File: src/rtl/control_unit_if.sv
// Bus between the instruction sequencer and the register-file/ALU datapath.
// Latency: none, plain wires.
// Backpressure: none; run is the only request and is sampled only when idle.
interface control_unit_if;
   logic       run;
   logic [8:0] din;
   logic       imediate_select;
   logic       r0_select;
   logic       r1_select;
   logic       r2_select;
   logic       r3_select;
   logic       r4_select;
   logic       r5_select;
   logic       r6_select;
   logic       r7_select;
   logic       r_select;
   logic [7:0] r_load;
   logic       a_load;
   logic       g_load;
   logic [1:0] alu_op;
   logic       done;
   logic [8:0] ir;

   // Sequencer side: takes the start request and instruction, drives the controls.
   modport master (
      input  run, din,
      output imediate_select,
             r0_select, r1_select, r2_select, r3_select,
             r4_select, r5_select, r6_select, r7_select,
             r_select, r_load, a_load, g_load, alu_op, done, ir
   );

   // Datapath/requester side.
   modport slave (
      output run, din,
      input  imediate_select,
             r0_select, r1_select, r2_select, r3_select,
             r4_select, r5_select, r6_select, r7_select,
             r_select, r_load, a_load, g_load, alu_op, done, ir
   );
endinterface

File: src/rtl/control_unit.sv
// Sequencer for a 9-bit III XXX YYY instruction set (mv, mvi, add, sub, and, or, nop).
// Latency: mv/mvi/nop finish 2 cycles after fetch edge's T0, ALU ops 4 cycles (T0..T3).
// Backpressure: run is sampled only in T0; run/din are ignored while an instruction runs.
module control_unit (
   input  logic          clock,
   input  logic          reset,
   control_unit_if.master bus
);

   typedef enum logic [1:0] {
      T0 = 2'd0,
      T1 = 2'd1,
      T2 = 2'd2,
      T3 = 2'd3
   } state_t;

   localparam logic [2:0] OP_MV  = 3'b000;
   localparam logic [2:0] OP_MVI = 3'b001;
   localparam logic [2:0] OP_ADD = 3'b010;
   localparam logic [2:0] OP_SUB = 3'b011;
   localparam logic [2:0] OP_AND = 3'b100;
   localparam logic [2:0] OP_OR  = 3'b101;

   state_t     state;
   state_t     state_nxt;
   logic [8:0] ir_q;
   logic [2:0] opcode;
   logic [2:0] rx;
   logic [2:0] ry;
   logic [7:0] rx_onehot;
   logic [7:0] ry_onehot;
   logic       is_alu;

   // Combinational control outputs, gathered before fanning out to the bus.
   logic [7:0] sel;
   logic       imm_sel;
   logic       g_sel;
   logic [7:0] load;
   logic       a_ld;
   logic       g_ld;
   logic [1:0] op;
   logic       fin;

   assign opcode    = ir_q[8:6];
   assign rx        = ir_q[5:3];
   assign ry        = ir_q[2:0];
   assign rx_onehot = 8'd1 << rx;
   assign ry_onehot = 8'd1 << ry;
   assign is_alu    = (opcode == OP_ADD) || (opcode == OP_SUB) ||
                      (opcode == OP_AND) || (opcode == OP_OR);

   // State register; reset abandons any instruction in flight.
   always_ff @(posedge clock or posedge reset) begin
      if (reset) begin
         state <= T0;
      end else begin
         state <= state_nxt;
      end
   end

   // Instruction register captures din only on an accepted fetch.
   always_ff @(posedge clock or posedge reset) begin
      if (reset) begin
         ir_q <= 9'd0;
      end else if ((state == T0) && bus.run) begin
         ir_q <= bus.din;
      end
   end

   // Next state and control decode from state and ir; everything idles low in T0.
   always_comb begin
      state_nxt = state;
      sel       = 8'd0;
      imm_sel   = 1'b0;
      g_sel     = 1'b0;
      load      = 8'd0;
      a_ld      = 1'b0;
      g_ld      = 1'b0;
      op        = 2'b00;
      fin       = 1'b0;
      case (state)
         T0: begin
            if (bus.run) state_nxt = T1;
         end
         T1: begin
            if (opcode == OP_MV) begin
               sel       = ry_onehot;
               load      = rx_onehot;
               fin       = 1'b1;
               state_nxt = T0;
            end else if (opcode == OP_MVI) begin
               imm_sel   = 1'b1;
               load      = rx_onehot;
               fin       = 1'b1;
               state_nxt = T0;
            end else if (is_alu) begin
               sel       = rx_onehot;
               a_ld      = 1'b1;
               state_nxt = T2;
            end else begin
               // 110/111 are nops: complete without touching the datapath.
               fin       = 1'b1;
               state_nxt = T0;
            end
         end
         T2: begin
            if (is_alu) begin
               sel  = ry_onehot;
               g_ld = 1'b1;
               case (opcode)
                  OP_SUB:  op = 2'b01;
                  OP_AND:  op = 2'b10;
                  OP_OR:   op = 2'b11;
                  default: op = 2'b00;
               endcase
               state_nxt = T3;
            end else begin
               state_nxt = T0;
            end
         end
         T3: begin
            g_sel     = 1'b1;
            load      = rx_onehot;
            fin       = 1'b1;
            state_nxt = T0;
         end
         default: state_nxt = T0;
      endcase
   end

   assign bus.r0_select       = sel[0];
   assign bus.r1_select       = sel[1];
   assign bus.r2_select       = sel[2];
   assign bus.r3_select       = sel[3];
   assign bus.r4_select       = sel[4];
   assign bus.r5_select       = sel[5];
   assign bus.r6_select       = sel[6];
   assign bus.r7_select       = sel[7];
   assign bus.imediate_select = imm_sel;
   assign bus.r_select        = g_sel;
   assign bus.r_load          = load;
   assign bus.a_load          = a_ld;
   assign bus.g_load          = g_ld;
   assign bus.alu_op          = op;
   assign bus.done            = fin;
   assign bus.ir              = ir_q;

endmodule

File: src/flat_wrapper.sv
// flat-port wrapper written by rule: the top's interface ports become plain ports
module control_unit_flat 
  (clock, reset, bus_run, bus_din, bus_imediate_select, bus_r0_select, bus_r1_select, bus_r2_select, bus_r3_select, bus_r4_select, bus_r5_select, bus_r6_select, bus_r7_select, bus_r_select, bus_r_load, bus_a_load, bus_g_load, bus_alu_op, bus_done, bus_ir);
  control_unit_if bus_i ();
  input  logic clock;
  input  logic reset;
  input wire logic [$bits(bus_i.run)-1:0] bus_run;
  input wire logic [$bits(bus_i.din)-1:0] bus_din;
  output wire logic [$bits(bus_i.imediate_select)-1:0] bus_imediate_select;
  output wire logic [$bits(bus_i.r0_select)-1:0] bus_r0_select;
  output wire logic [$bits(bus_i.r1_select)-1:0] bus_r1_select;
  output wire logic [$bits(bus_i.r2_select)-1:0] bus_r2_select;
  output wire logic [$bits(bus_i.r3_select)-1:0] bus_r3_select;
  output wire logic [$bits(bus_i.r4_select)-1:0] bus_r4_select;
  output wire logic [$bits(bus_i.r5_select)-1:0] bus_r5_select;
  output wire logic [$bits(bus_i.r6_select)-1:0] bus_r6_select;
  output wire logic [$bits(bus_i.r7_select)-1:0] bus_r7_select;
  output wire logic [$bits(bus_i.r_select)-1:0] bus_r_select;
  output wire logic [$bits(bus_i.r_load)-1:0] bus_r_load;
  output wire logic [$bits(bus_i.a_load)-1:0] bus_a_load;
  output wire logic [$bits(bus_i.g_load)-1:0] bus_g_load;
  output wire logic [$bits(bus_i.alu_op)-1:0] bus_alu_op;
  output wire logic [$bits(bus_i.done)-1:0] bus_done;
  output wire logic [$bits(bus_i.ir)-1:0] bus_ir;
  assign bus_i.run = bus_run;
  assign bus_i.din = bus_din;
  assign bus_imediate_select = bus_i.imediate_select;
  assign bus_r0_select = bus_i.r0_select;
  assign bus_r1_select = bus_i.r1_select;
  assign bus_r2_select = bus_i.r2_select;
  assign bus_r3_select = bus_i.r3_select;
  assign bus_r4_select = bus_i.r4_select;
  assign bus_r5_select = bus_i.r5_select;
  assign bus_r6_select = bus_i.r6_select;
  assign bus_r7_select = bus_i.r7_select;
  assign bus_r_select = bus_i.r_select;
  assign bus_r_load = bus_i.r_load;
  assign bus_a_load = bus_i.a_load;
  assign bus_g_load = bus_i.g_load;
  assign bus_alu_op = bus_i.alu_op;
  assign bus_done = bus_i.done;
  assign bus_ir = bus_i.ir;
  control_unit u_core (.clock(clock), .reset(reset), .bus(bus_i));
endmodule
File: config.mk
export PLATFORM = asap7
export DESIGN_NAME = control_unit_flat
export DESIGN_NICKNAME = d
export VERILOG_FILES = /design/src/rtl/control_unit_if.sv /design/src/rtl/control_unit.sv /design/src/flat_wrapper.sv
export SDC_FILE = /design/constraint.sdc
export NUM_CORES = 1
export LEC_CHECK = 0
export BUFFER_PORTS_ARGS = -buffer_cell BUFx2_ASAP7_75t_R
export CAP_MARGIN = 20
export CORE_UTILIZATION = 35
export CORNER = TC
export DETAILED_ROUTE_END_ITERATION = 16
export SLEW_MARGIN = 20
export SYNTH_ARGS = -nofsm -noshare
export SYNTH_HDL_FRONTEND = slang
export SYNTH_SLANG_ARGS = --single-unit
File: constraint.sdc
# times in ps, capacitances in fF
create_clock -name clock -period 468 [get_ports clock]
set_input_delay 23.4 -clock clock [delete_from_list [all_inputs] [get_ports clock]]
set_output_delay 23.4 -clock clock [all_outputs]
set_load 2 [all_outputs]
==> results of run 1 <==
## worst register-to-register path: cells and delay by family, from the launching register on
family	cells	stage delay, ps
flops	1	83
buf+inv	2	65
compound gates	1	31
simple gates	1	57
## worst paths after layout
path                                   from               end  slack [ps]  cells after the start
setup / recovery           u_core.bus.ir[7]     bus_r0_select         143                      5
hold reg to reg            u_core.bus.ir[6]  u_core.bus.ir[6]          81                      2
max in group asynchronous             reset  u_core.bus.ir[5]         427                      3
setup reg to reg            u_core.state[0]  u_core.bus.ir[5]         215                      4
min in group clock               bus_din[8]  u_core.bus.ir[8]          18                      3
hold / removal                        reset  u_core.bus.ir[8]          18                      3
## cell type report
cell class	count	area share [%]
multi-input cells	66	38.6
flip-flops and latches	11	25.1
repair buffers	44	19.3
well taps	42	7.36
inverters	19	5.08
tie cells	11	2.89
clock buffers	4	1.75
## flip-flops by register name, summed over array words and instances, names as in the netlist
register       flops
u_core.bus.ir      9
u_core.state       2
## power by group
group          switching [mW]  total (mW)  internal, mW  leakage, nW
Sequential             0.0198      0.0677        0.0479         2.02
Clock                 0.00956      0.0182       0.00866        0.273
Combinational          0.0677       0.128        0.0606         11.2
Total                  0.0971       0.214         0.117         13.5
## per-stage QoR
stage	power [mW]	util (%)	hold slack [ps]	cell area, µm²	cells
CTS	0.216	50.8	16.8	16.6	197
global route	0.223	50.8	16.8	16.6	197
global placement	0.196	49.7	47.1	16.3	192
detailed placement	0.197	49.7	48.1	16.3	192
floorplan	0.166	-	25.0	12.3	111
finish	0.214	50.8	17.8	16.6	197
## routing by layer
| metal | wire [µm] | share of wire [%] | GRT usage (%) |
|---|---|---|---|
| M7 | 0 | 0 | 0 |
| M6 | 0 | 0 | 0 |
| M5 | 24 | 8.3 | 3.39 |
| M4 | 30 | 10 | 2.22 |
| M3 | 127 | 44 | 11.8 |
| M2 | 107 | 37 | 12.9 |
## placed cells by master, fill, tap and decap left out, types with 2 or more instances in the layout
cell / instances
OA21x2: 9
TIEHIx1: 11
NOR2x1: 7
AND3x1: 7
AND2x2: 12
INVx1: 18
AO22x1: 2
AND4x1: 2
BUFx2: 48
AO32x1: 7
DFFASRHQNx1: 11
OR3x1: 2
OR2x2: 12
## what timing repair did
item                      CTS  global route
hold buffers                1             0
setup buffers               0             0
gates resized for setup     0             0
hold endpoints to repair    3             0
## cells by family (layout without fill, tap and decap cells)
logic type / Yosys count / count (layout) / synth area share [%]
AO/OA/AOI/OAI: 22 / 22 / 20.7
XOR/XNOR: 1 / 1 / 1.48
buffers and inverters: 23 / 67 / 10.3
flip-flops: 11 / 11 / 35.2
other: 1 / 11 / 0.369
AND/OR/NAND/NOR: 43 / 43 / 32.0
==> flow_summary.toml, run 1 <==
[run_status]
status = "finished clean"

[synth]
netlist-cell-type-count = 22
synth_top_cells_by_count = "INVx1 (18), AND2x2 (12), OR2x2 (12)"
async_flop_share_pct = 100
syn_inst = 101
ys_seq_elements = 11
syn-cell-area_um2 = 11.9
avgSynthCellArea_um2 = 0.117
yosys.cell_count.top_type = "INVx1"
ys_seq_area_share_pct = 35.2
yosysWarningCount = 1
yosysTopAreaCellShare_pct = 35.2
synth_area_leaders = "DFFASRHQNx1 (35%), AND2x2 (8.9%), OR2x2 (8.9%), OA21x2 (7.7%), AO32x1 (6.9%)"
synth_largest_area_cell = "DFFASRHQNx1"
synthFlopType = "DFFASRHQNx1"

[run]
maxCapViolations = 0

[routing]
drt_iter0_drc = 25
firstDrtPassIters = 2
wirelength_um = 290
final_antenna_net_count = 0
via_per_inst = 5.60
wl_per_cell_um = 1.47
via_count = 1104
route.detailed.drc = 0

[setup_path]
max_stage_delay_ps = 83
critPathCaptureType = "primary output"
crit_type = "flop to primary output"
worst_path_max_delay_cell = "DFFASRHQNx1"
critPathBufInv = 1
critical_path_required_ps = 445
critPathMaxFanout = 7
worstPathCellList = "XOR2x1 -> AND3x1 -> AO21x2 -> AO33x2 -> BUFx2"
critPathTopFamily = "flip-flops"
arrival_ps = 302
startpoint_type = "flop"

[die]
start_util_pct = 36.2
die_width_um = 7.82
die_height_um = 7.82
ioPinCount = 44
dieArea_um2 = 61.1
core_region_area_um2 = 32.8
rows = 21

[power]
max-vdd-ir-drop_v = 0.00530
p_leak_nw = 13.5
p_per_area_nw_per_um2 = 12900

[timing]
slew_viol_final = 0
final.min_clock_period_ps = 325
worst_slew_pin_slew_ps = 96.5
rsz0062_at_grt = "false"
clock_skew_ps = 2.46
fin_tns_setup_ps = 0
fmax_mhz = 3070
worst_slack_ps = 143
setup_viol = 0
max_slew_margin_pct = 69.8
post-route-period-util_pct = 69.5
hold_viol = 0

[final_layout]
regArea_um2 = 4.17
antenna_cells = 0
drive_above_1_share_pct = 54.2
area_growth_syn_to_layout_pct = 40.3
nFillCells = 211
nets = 168
multi_input_area_um2 = 6.42

[global_routing]
grt-ovfl-total = 0
grt_use_total_pct = 6.13
grt_pass1_wl_um = 469
grt_pass1_vias = 1071
grt_max_degree = 12

[placement]
io_buffers = 43
hpwl_um = 242
place_congestion = 0.475
post-place-ws_ps = 193

[hold_path]
hold_class = "input port to asynchronous set/reset pin"

[clock_network]
htree_levels = 1
numCtsBuffers = 3
clk_latency_ps = 40
cts_num_sinks = 11
cts_tree = "built"
cts.clk_slew.worst_paths_ps = 22
clockBufferDepth = 2
cts-root-buf = "BUFx2"
No activity file was read; power rests on OpenSTA's default activity.
==> run 2: changes to the inputs <==
- PLACE_DENSITY: default -> 0.66
- clock period: 468 -> 270 ps (I/O delays scaled with it)
==> run 2 against run 1 <==
Net effect:
- wire length fell by 3.4%
- core utilization rose by 1.7 points
- critical path type unchanged
- the flow now finishes with violations (negative setup slack)
- sequential share of layout area shrank 0.83 points
- die area unchanged
- register-to-register slack worse by 170 ps
- sequential cell count unchanged
- hold slack worse by 9.8 ps
- global-route usage shrank 0.28 points
- via count is 0.91% higher
- highest routed layer unchanged
- worst setup slack got worse by 140 ps
- non-clock buffer count increased by 6
==> flow_summary.toml, run 2 (synthesis gave the netlist of run 1 again) <==
[run_status]
status = "complete, but fails checks"
violations = "negative setup slack"

[routing]
wl_m2_um = 87
m3WireLength_um = 135
via_count = 1114
via_per_inst = 5.49
final_antenna_net_count = 0
wl_m4_um = 34
firstDrtPassIters = 2
wirelength_um = 280
wl_per_cell_um = 1.38
route.detailed.drc = 0
drt_iter0_drc = 13

[power]
seqPwrFrac_pct = 27.5
power_frac_comb_pct = 64.8
pwr-share-clk_pct = 7.7
p_per_area_nw_per_um2 = 22800
sw_frac_of_total_pct = 43.9
p_sw_mw = 0.172
p_leak_nw = 14.4
max-vdd-ir-drop_v = 0.00910
power.internal_mw = 0.220
p_total_mw = 0.392

[hold_path]
hold_class = "input port to asynchronous set/reset pin"

[placement]
hpwl_um = 246
place_inst = 197
io_buffers = 43
postPlaceCellArea_um2 = 16.7
place_congestion = 0.473
post-place-ws_ps = 38.5

[setup_path]
critPathTopFamily = "compound AO/OA/AOI/OAI gates"
rr_worst_depth = 4
crit_type = "flop to primary output"
critical_path_required_ps = 257
arrival_ps = 257
critPathCaptureType = "primary output"
critPathMaxFanout = 6
startpoint_type = "flop"
worstPathCellList = "XOR2x1 -> AND3x1 -> AO21x2 -> AO33x2 -> BUFx3"
r2r_setup_slack_ps = 48
critPathBufInv = 1
r2r-end = "u_core.bus.ir[5]"
worst_path_max_delay_cell = "DFFASRHQNx1"
max_stage_delay_ps = 68
r2r-start = "u_core.state[0]"

[final_layout]
fin_util_pct = 52.5
nets = 174
final_common_cell = "BUFx2"
drive_above_1_share_pct = 57.1
antenna_cells = 0
largest_register_ffs = 9
nFillCells = 190
final_area_um2 = 17.2
area_growth_syn_to_layout_pct = 45.1
final_cell_count_no_fill = 203
final_cell_mix = "BUFx2 (47), INVx1 (17), OR2x2 (12), AND2x2 (12)"

[die]
rows = 21
die_width_um = 7.82
ioPinCount = 44
die_height_um = 7.82
core_region_area_um2 = 32.8
start_util_pct = 36.2
dieArea_um2 = 61.1

[clock_network]
clk_latency_ps = 39
htree_levels = 1
numCtsBuffers = 3
cts_tree = "built"
cts-root-buf = "BUFx2"
clockBufferDepth = 2
cts.clk_slew.worst_paths_ps = 20
cts_num_sinks = 11

[timing]
post-route-period-util_pct = 100
worst_slew_pin_slew_ps = 90.9
holdWs_ps = 8.05
final.min_clock_period_ps = 271
fin_tns_setup_ps = -0.706
clock_skew_ps = 2.10
hold_viol = 0
fmax_mhz = 3690
rsz0062_at_grt = "true"
slew_viol_final = 0
max_slew_margin_pct = 71.6
worst_slack_ps = -0.706
setup_viol = 1

[global_routing]
grt_pass1_wl_um = 453
grt_max_degree = 12
grt_use_total_pct = 5.85
grt-ovfl-total = 0
grt_pass1_vias = 1092

[run]
maxCapViolations = 0
## run 2: cell count changes in the layout (fill, tap and decap cells not counted), sizes merged
cell	previous run	this run
BUF	48	54
## run 2: worst reg2reg max path, stage by stage (launching register included)
cell	delay [ps]
DFFASRHQNx1	62
INVx1	19
OR3x1	56
INVx2	37
OA21x2	30
## run 2: metal layers
metal	GRT usage [%]	part of all wire, %	vias up
M6	0	0	0
M4	1.94	12	27
M5	3.03	8.2	0
M7	0	0	-
M3	12.6	48	82
M2	11.0	31	566
M1	-	-	439
## run 2: layout make-up
type                    instances  area, µm²  area share [%]
multi-input cells              66       6.43            37.4
flip-flops and latches         11       4.17            24.2
repair buffers                 50       3.75            21.8
well taps                      42       1.22            7.12
inverters                      19      0.860            5.00
tie cells                      11      0.481            2.80
clock buffers                   4      0.292            1.69
## run 2: worst max path at each step
stage / startpoint / to / slack (ps) / cells after the start
floorplan: u_core.bus.ir[7] / bus_r0_select / 26 / 5
global placement: u_core.bus.ir[8] / bus_r0_select / 41 / 5
detailed placement: u_core.bus.ir[8] / bus_r0_select / 39 / 5
CTS: u_core.bus.ir[7] / bus_r0_select / 0.2 / 5
global route: u_core.bus.ir[8] / bus_r0_select / -5 / 5
finish: u_core.bus.ir[7] / bus_r0_select / -0.7 / 5
## run 2: power by group through the flow
stage	logic (mW)	clock network, mW	registers (mW)
floorplan	0.175	0	0.112
global route	0.267	0.0318	0.110
global placement	0.244	0	0.108
CTS	0.254	0.0304	0.107
detailed placement	0.247	0	0.109
finish	0.254	0.0301	0.108
## run 2: timing repair
action                     CTS  global route
cloned                       0             0
hold endpoints to repair    11             0
hold buffers                 1             0
setup buffers                1             0
resized for setup            1             2
setup endpoints to repair    3             6
pin swaps                    2             0
==> run 3: changes to the inputs <==
- CORE_UTILIZATION: 35 -> 43
- PLACE_DENSITY: 0.66 -> 0.77
==> run 3 against run 2 <==
Net effect:
- the run still ends with negative setup slack unresolved
- sequential power barely moved
- clock-buffer cell count did not move
- final cell count down 2.0%
- register-to-register slack improved by 4 ps
- worst setup slack worse by 0.74 ps
- first-iteration DRC count up 92%
- largest cell class unchanged
- highest routed layer unchanged
==> flow_summary.toml, run 3 (synthesis gave the netlist of run 1 again) <==
[run_status]
status = "complete, but fails checks"
violations = "negative setup slack"

[setup_path]
critPathCaptureType = "primary output"
critical_path.endpoint = "bus_r0_select"
critPathTopFamily = "compound AO/OA/AOI/OAI gates"
crit_type = "flop to primary output"
critical_path_required_ps = 257
critPathMaxFanout = 6
startpoint_type = "flop"
worst_path_max_delay_cell = "DFFASRHQNx1"
worstPathCellList = "XOR2x1 -> AND3x1 -> AO21x2 -> AO33x2 -> BUFx6f"
r2r-end = "u_core.bus.ir[5]"
cp-startpoint = "u_core.bus.ir[8]"
arrival_ps = 258
max_stage_delay_ps = 68
r2r_setup_slack_ps = 52
cp.depth = 5
rr_worst_depth = 4
r2r-start = "u_core.state[0]"
critPathBufInv = 1

[clock_network]
cts_num_sinks = 11
cts.clk_slew.worst_paths_ps = 21
cts_tree = "built"
clockBufferDepth = 2
numCtsBuffers = 3
clk_latency_ps = 40
htree_levels = 1
cts-root-buf = "BUFx2"

[final_layout]
final_area_um2 = 17.3
final_cell_count_no_fill = 199
nets = 174
regArea_um2 = 4.17
final_cell_mix = "BUFx2 (45), INVx1 (17), OR2x2 (12), AND2x2 (12)"
multi_input_area_um2 = 6.43
largest_register_ffs = 9
nFillCells = 150
area_growth_syn_to_layout_pct = 45.9
drive_above_1_share_pct = 57.1
final_common_cell = "BUFx2"
antenna_cells = 0

[routing]
wl_per_cell_um = 1.39
via_count = 1129
via_per_inst = 5.67
wirelength_um = 277
final_antenna_net_count = 0
wl_m4_um = 31
wl_m2_um = 84
route.detailed.drc = 0
firstDrtPassIters = 2
drt_iter0_drc = 25
m3WireLength_um = 143

[die]
start_util_pct = 44.6
die_height_um = 7.25
die_width_um = 7.25
dieArea_um2 = 52.6
rows = 19
core_region_area_um2 = 26.6
ioPinCount = 44

[timing]
slew_viol_final = 0
fmax_mhz = 3680
post-route-period-util_pct = 101
setup_viol = 1
max_slew_margin_pct = 73.5
worst_slew_pin_slew_ps = 84.9
hold_viol = 0
final.min_clock_period_ps = 271
worst_slack_ps = -1.44
rsz0062_at_grt = "true"
clock_skew_ps = 2.54

[run]
maxCapViolations = 0

[power]
power_frac_comb_pct = 62.8
power.internal_mw = 0.232
pwr-share-clk_pct = 10.5
p_sw_mw = 0.174
max-vdd-ir-drop_v = 0.00905
p_leak_nw = 14.9
seqPwrFrac_pct = 26.7
sw_frac_of_total_pct = 42.8
p_per_area_nw_per_um2 = 23500

[placement]
postPlaceCellArea_um2 = 16.6
hpwl_um = 241
place_congestion = 0.474
place_inst = 193
io_buffers = 43

[global_routing]
grt_pass1_wl_um = 438
grt_max_degree = 12
grt_pass1_vias = 1047
grt-ovfl-total = 0
grt_use_total_pct = 6.60

[hold_path]
hold_class = "input port to asynchronous set/reset pin"
[run 3: changes by cell type in the layout (fill, tap and decap cells not counted)]
cell	delta
BUFx2	-2
BUFx10	+1
BUFx6f	+1
[run 3: power by group through the flow]
stage	Sequential (mW)	Combinational, mW	Clock (mW)
2_1_floorplan	0.112	0.175	0
3_3_place_gp	0.108	0.243	0
3_5_place_dp	0.109	0.246	0
4_1_cts	0.108	0.254	0.0429
5_1_grt	0.110	0.266	0.0447
6_report	0.108	0.255	0.0426
[run 3: routing by layer]
layer	up-vias	share of wire, %	track usage [%]
M1	440	-	-
M2	573	30	12.8
M3	88	52	13.8
M4	28	11	2.27
M5	0	6.1	3.49
M6	0	0	0
M7	-	0	0
[run 3: how the worst min path moves through the flow]
stage,from,endpoint,slack (ps),depth (start not counted)
3_3_place_gp,reset,u_core.state[0],35,2
6_report,reset,u_core.state[1],5,3
4_1_cts,reset,u_core.state[1],5,3
2_1_floorplan,reset,u_core.bus.ir[0],15,1
5_1_grt,bus_din[6],u_core.bus.ir[6],7,3
3_5_place_dp,reset,u_core.state[0],35,2
[run 3: final cells by class]
| class | count | share of cell area [%] |
|---|---|---|
| inverter | 19 | 4.97 |
| tie | 11 | 2.78 |
| sequential | 11 | 24.1 |
| tap | 38 | 6.41 |
| multi-input combinational | 66 | 37.2 |
| timing repair buffer | 50 | 22.1 |
| clock buffer | 4 | 2.45 |
[run 3: worst reg2reg max path, delay by kind of cell, from the launching register on]
family	cells	stage delay [ps]
AOI/OAI and AO/OA	1	30
buffers and inverters	2	54
DFF	1	62
and+or+nand+nor	1	55
[run 3: per-stage QoR]
stage          setup TNS [ps]  util (%)  hold WS, ps  worst slack (ps)  total power [mW]
2_1_floorplan               0         -         15.1              26.5             0.287
3_3_place_gp                0      62.4         35.0              40.6             0.352
3_5_place_dp                0      62.4         35.3              39.0             0.356
4_1_cts                -0.980      64.6         5.34            -0.980             0.404
5_1_grt                 -11.7      65.0         6.71             -7.42             0.420
6_report                -1.44      65.0         5.26             -1.44             0.406
[run 3: timing repair]
item	CTS	global route
resized for setup	1	4
hold endpoints to repair	11	0
hold buffers	1	0
setup endpoints to repair	6	7
pin swaps	2	2
setup buffers	1	0
